--- src/rtl/div_result_display.sv ---
// div_result_display
//   Display stage that sits behind the 4-bit sequential restoring divider.
//   It counts the divider's fixed latency from the shared Go strobe, captures
//   Quotient/Remainder once they are final, converts each to two decimal
//   digits by repeated subtraction of ten, and drives four active-low
//   7-segment displays (quotient on HEX3:HEX2, remainder on HEX1:HEX0).
//   A zero divisor is reported as "Err" with DivZero set.
//
// Handshake: Go is a start strobe accepted only in IDLE or SHOW. Busy is high
//   from the cycle after an accepted Go until conversion ends; Done pulses
//   for exactly one cycle when the new result appears on the displays.
//
// Ports:
//   Clock      in   rising-edge clock
//   Resetn     in   synchronous active-low reset
//   Go         in   start strobe (same signal that starts the divider)
//   Divisor    in   W bits, sampled together with Go
//   Quotient   in   W bits, divider quotient
//   Remainder  in   W bits, divider remainder
//   HEX3..HEX0 out  7 bits each, active-low segments {g,f,e,d,c,b,a}
//   Busy       out  result being waited for or converted
//   Done       out  one-cycle pulse on first SHOW cycle
//   DivZero    out  displayed result came from a zero divisor
module div_result_display #(
    parameter int W           = 4,
    parameter int DIV_LATENCY = 5
) (
    input  logic         Clock,
    input  logic         Resetn,
    input  logic         Go,
    input  logic [W-1:0] Divisor,
    input  logic [W-1:0] Quotient,
    input  logic [W-1:0] Remainder,
    output logic [6:0]   HEX3,
    output logic [6:0]   HEX2,
    output logic [6:0]   HEX1,
    output logic [6:0]   HEX0,
    output logic         Busy,
    output logic         Done,
    output logic         DivZero
);

    typedef enum logic [2:0] {
        S_IDLE    = 3'd0,
        S_WAIT    = 3'd1,
        S_CAPTURE = 3'd2,
        S_CONV_Q  = 3'd3,
        S_CONV_R  = 3'd4,
        S_SHOW    = 3'd5
    } state_t;

    localparam int          CW        = (DIV_LATENCY > 1) ? $clog2(DIV_LATENCY) : 1;
    localparam logic [W-1:0] TEN      = W'(10);
    localparam logic [6:0]  SEG_BLANK = 7'b1111111;
    localparam logic [6:0]  SEG_E     = 7'b0000110;
    localparam logic [6:0]  SEG_R     = 7'b0101111;

    state_t         state;
    state_t         state_nxt;
    logic [CW-1:0]  wait_cnt;
    logic [W-1:0]   div_r;
    logic [W-1:0]   q_work;
    logic [W-1:0]   r_work;
    logic [2:0]     q_tens;
    logic [2:0]     r_tens;
    logic [3:0]     q_ones;

    logic           show_load;
    logic [6:0]     hex3_nxt;
    logic [6:0]     hex2_nxt;
    logic [6:0]     hex1_nxt;
    logic [6:0]     hex0_nxt;

    function automatic logic [6:0] seg7(input logic [3:0] d);
        logic [6:0] s;
        case (d)
            4'd0:    s = 7'b1000000;
            4'd1:    s = 7'b1111001;
            4'd2:    s = 7'b0100100;
            4'd3:    s = 7'b0110000;
            4'd4:    s = 7'b0011001;
            4'd5:    s = 7'b0010010;
            4'd6:    s = 7'b0000010;
            4'd7:    s = 7'b1111000;
            4'd8:    s = 7'b0000000;
            4'd9:    s = 7'b0010000;
            default: s = SEG_BLANK;
        endcase
        return s;
    endfunction

    // Leading zero suppression for the tens position.
    function automatic logic [6:0] seg7_tens(input logic [2:0] t);
        return (t == 3'd0) ? SEG_BLANK : seg7({1'b0, t});
    endfunction

    // Next-state logic and display values for the SHOW entry edge.
    always_comb begin
        state_nxt = state;
        hex3_nxt  = SEG_BLANK;
        hex2_nxt  = SEG_BLANK;
        hex1_nxt  = SEG_BLANK;
        hex0_nxt  = SEG_BLANK;

        case (state)
            S_IDLE, S_SHOW: if (Go) state_nxt = S_WAIT;
            S_WAIT:         if (wait_cnt == '0) state_nxt = S_CAPTURE;
            S_CAPTURE:      state_nxt = (div_r == '0) ? S_SHOW : S_CONV_Q;
            S_CONV_Q:       if (q_work < TEN) state_nxt = S_CONV_R;
            S_CONV_R:       if (r_work < TEN) state_nxt = S_SHOW;
            default:        state_nxt = S_IDLE;
        endcase

        show_load = (state_nxt == S_SHOW) && (state != S_SHOW);

        if (state == S_CAPTURE) begin
            hex3_nxt = SEG_E;
            hex2_nxt = SEG_R;
            hex1_nxt = SEG_R;
            hex0_nxt = SEG_BLANK;
        end else begin
            // Leaving CONV_R: r_work already holds the remainder ones digit,
            // so it feeds HEX0 directly on the same edge.
            hex3_nxt = seg7_tens(q_tens);
            hex2_nxt = seg7(q_ones);
            hex1_nxt = seg7_tens(r_tens);
            hex0_nxt = seg7(r_work[3:0]);
        end
    end

    // State register with registered status outputs.
    always_ff @(posedge Clock) begin
        if (!Resetn) begin
            state <= S_IDLE;
            Busy  <= 1'b0;
            Done  <= 1'b0;
        end else begin
            state <= state_nxt;
            Busy  <= state_nxt inside {S_WAIT, S_CAPTURE, S_CONV_Q, S_CONV_R};
            Done  <= show_load;
        end
    end

    // Working registers and display registers.
    always_ff @(posedge Clock) begin
        if (!Resetn) begin
            wait_cnt <= '0;
            div_r    <= '0;
            q_work   <= '0;
            r_work   <= '0;
            q_tens   <= 3'd0;
            r_tens   <= 3'd0;
            q_ones   <= 4'd0;
            HEX3     <= SEG_BLANK;
            HEX2     <= SEG_BLANK;
            HEX1     <= SEG_BLANK;
            HEX0     <= SEG_BLANK;
            DivZero  <= 1'b0;
        end else begin
            case (state)
                S_IDLE, S_SHOW: begin
                    if (Go) begin
                        div_r    <= Divisor;
                        wait_cnt <= CW'(DIV_LATENCY - 1);
                    end
                end
                S_WAIT: begin
                    if (wait_cnt != '0) wait_cnt <= wait_cnt - CW'(1);
                end
                S_CAPTURE: begin
                    q_work <= Quotient;
                    r_work <= Remainder;
                    q_tens <= 3'd0;
                    r_tens <= 3'd0;
                end
                S_CONV_Q: begin
                    if (q_work >= TEN) begin
                        q_work <= q_work - TEN;
                        q_tens <= q_tens + 3'd1;
                    end else begin
                        q_ones <= q_work[3:0];
                    end
                end
                S_CONV_R: begin
                    if (r_work >= TEN) begin
                        r_work <= r_work - TEN;
                        r_tens <= r_tens + 3'd1;
                    end
                end
                default: ;
            endcase

            if (show_load) begin
                HEX3    <= hex3_nxt;
                HEX2    <= hex2_nxt;
                HEX1    <= hex1_nxt;
                HEX0    <= hex0_nxt;
                DivZero <= (state == S_CAPTURE);
            end
        end
    end

endmodule

--- config.mk ---
export PLATFORM = asap7
export DESIGN_NAME = div_result_display
export DESIGN_NICKNAME = d
export VERILOG_FILES = /design/src/rtl/div_result_display.sv
export SDC_FILE = /design/constraint.sdc
export NUM_CORES = 1
export LEC_CHECK = 0
export ABC_AREA = 1
export BUFFER_PORTS_ARGS = -buffer_cell BUFx2_ASAP7_75t_R
export CAP_MARGIN = 5
export CORE_AREA = 0.8 0.8 14.7 14.9
export CORNER = TC
export DETAILED_ROUTE_END_ITERATION = 6
export DIE_AREA = 0 0 15.5 15.7
export PLACE_DENSITY = 0.57
export SETUP_SLACK_MARGIN = 30.0
export SLEW_MARGIN = 20
export SYNTH_ARGS = -nofsm -noshare
export SYNTH_HDL_FRONTEND = slang
export SYNTH_SLANG_ARGS = --single-unit
--- constraint.sdc ---
# times in ps, capacitances in fF
create_clock -name Clock -period 340 [get_ports Clock]
set_clock_uncertainty 15 [all_clocks]
set_input_delay 68 -clock Clock [delete_from_list [all_inputs] [get_ports Clock]]
set_output_delay 68 -clock Clock [all_outputs]
set_load 5 [all_outputs]
==> metrics.cfg <==
[outcome]
outcome = completed

[timing]
setup_viol = 0
period_minus_slack_ps = 308.8
fmax_mhz = 3238
hold_viol = 0
whs_ps = 16.35
drv_slew = 0
worstMarginPinSlew_ps = 96.13
post-route-period-util_pct = 90.83
worst_slew_margin_rel_pct = 69.96
rsz0062_at_grt = true

[floorplan]
core_area_um2 = 194.8
rows = 52
initial_core_util_pct = 32.24
die_area_um2 = 243.4
ios = 46
die_w_um = 15.50
die_y_um = 15.70

[clock_network]
cts_hold_buf = 0
cts_htree_levels = 3
cts_tree = done
clk_pin_slew_worst_paths_ps = 28
root_buffer = BUFx4
clock_sinks = 87
clock_path_buffers = 2
clk_latency_ps = 66
numCtsBuffers = 9

[place]
detailedPlacementHpwl_um = 899.4
gp_congestion = 0.5481
port_buffers = 45

[global_routing]
grt_pass1_vias = 3986
gr-total-overflow = 0
grt_max_degree = 24
gr-usage-all-layers_pct = 6.221
grt_pass1_wl_um = 1919

[layout]
fill_cells = 947
area_growth_pct = 23.82
drive_gt1_share_pct = 38.98
diodes = 0
nNetsFinal = 600

[critical_path]
critPathBufInv = 3
crit_cells = 9
crit_end = HEX1[5]
critical_path_class = register to register
rrSetupSlack_ps = 31
reg2reg_depth = 9
path_delay_family = simple AND/OR/NAND/NOR gates
crit_top_cell = NAND2x2
crit_arrival_ps = 348
r2r-start = state[1]
startpoint_type = register
rr_endpoint = HEX1[5]
crit_path_top_delay_cell = DFFHQNx1
slowest_delay_ps = 72
critPathRequiredTime_ps = 379
crit_chain = INVx3 -> BUFx3 -> OR3x1 -> AO21x1 -> NAND2x2 -> NAND2x2 -> BUFx6f -> OR2x2 -> NAND2x1
critPathLaunch = state[1]
cp_max_fo = 8
crit_path_end_kind = register

[hold_path]
min_path_type = input pin to register

[yosys]
synth_seq_cells = 87
yosysSeqAreaShare_pct = 40.39
yosys_warnings = 1
yosysTopAreaCell = DFFHQNx1
netlist_area_um2 = 62.81
synth.distinct_cells = 34
yosys-top-cells-area = DFFHQNx1, OAI21x1, AOI21x1, NAND2x1, NOR2x1
synth_common_cells = DFFHQNx1, INVx1, OAI21x1
synth_most_common_cell = DFFHQNx1
synth_ff_type = DFFHQNx1
synth_top_area_share_pct = 40.39
synth_cells = 477
syn-num-nets = 492
avgSynthCellArea_um2 = 0.1317
async_flop_share_pct = 0

[drt]
m3WireLength_um = 626
wl_m2_um = 472
drtPass1Iterations = 2
drt-initial-drc-count = 44
ant_nets = 0
drc = 0
dr_total_vias = 4086
viasPerCell = 5.888
wl_per_cell_um = 1.716
drt_wl_total_um = 1191
route.m4.wl_um = 52

[power_and_ir_drop]
p_leak_nw = 81.15
fin_total_pwr_mw = 1.242
vdd_drop_max_uv = 5920
power_density_nw_per_um2 = 15970

[run]
max-cap-violations = 0

==> cell families after synthesis <==
kind of cell	share of synthesized area, %
buffers and inverters	8.055
and+or+nand+nor	27.09
DFF	40.39
xor gates and xnor gates	1.300
AOI/OAI and AO/OA	23.17
==> cell type report <==
class                           instances  area [um^2]  share of cell area [%]
Multi-Input combinational cell        303        33.42                   42.97
Sequential cell                        87        25.38                   32.64
Timing Repair Buffer                  116        10.45                   13.44
Inverter                               68        3.266                   4.199
Tap cell                              104        3.033                   3.900
Clock buffer                           11        1.239                   1.594
Clock inverter                          5       0.9769                   1.256
==> metrics by stage <==
step / worst slack (ps) / instance area (um^2) / utilization (%) / TNS (ps) / std cells
after floorplan: 25.09 / 63.10 / - / 0 / 477
after global placement: -2.794 / 69.15 / 35.49 / -6.757 / 623
after detailed placement: -5.576 / 69.15 / 35.49 / -36.58 / 623
after CTS: 31.03 / 76.02 / 39.02 / 0 / 677
after global routing: 23.30 / 77.77 / 39.91 / 0 / 694
final: 31.18 / 77.77 / 39.91 / 0 / 694
==> worst reg2reg max path: cells and delay by family (launching register included) <==
family                 cells  stage delay, ps
AOI/OAI and AO/OA          1              30
buffers and inverters      3              71
and+or+nand+nor            5             109
DFF                        1              72
==> power by group <==
| part | internal [mW] | switching (mW) |
|---|---|---|
| combinational | 0.254 | 0.343 |
| clock | 0.0760 | 0.118 |
| sequential | 0.417 | 0.0337 |
==> layer usage <==
metal / vias to the layer above / part of all wire (%) / track usage (%)
M1: 1745 / - / -
M2: 2191 / 40 / 13.22
M3: 113 / 53 / 13.27
M4: 37 / 4.4 / 1.529
M5: 0 / 3.3 / 2.079
M6: 0 / 0 / 0
M7: - / 0 / 0
==> worst min path at each step <==
stage               startpoint  endpoint  slack (ps)  depth (start not counted)
detailed placement    register   HEX2[4]          46                          2
global placement       DivZero   DivZero          46                          1
CTS                 Divisor[3]  div_r[3]          14                          2
floorplan              DivZero   DivZero          43                          1
global route        Divisor[3]  div_r[3]          11                          2
finish              Divisor[1]  div_r[1]          16                          2
==> placed cells by master (no fill, tap or decap), types with 7 or more instances in the layout <==
cell type and n:
OAI21x1 57, OR3x1 7, BUFx6f 13, NAND2x1 31, AOI21x1 34, AND2x2 25
INVx2 9, NOR2x2 9, OR2x2 8, NOR2x1 30, INVx1 55, BUFx2 45
BUFx4 9, AND3x1 27, DFFHQNx1 86, BUFx3 56, NAND2x2 18, AO21x1 21
==> timing repair <==
action / CTS / global route
setup buffers: 37 / 17
resized for setup: 19 / 6
pin swaps: 28 / 18
gates cloned: 1 / 0
setup endpoints to repair: 57 / 34
Note: power is estimated with default switching activity, not from simulation.
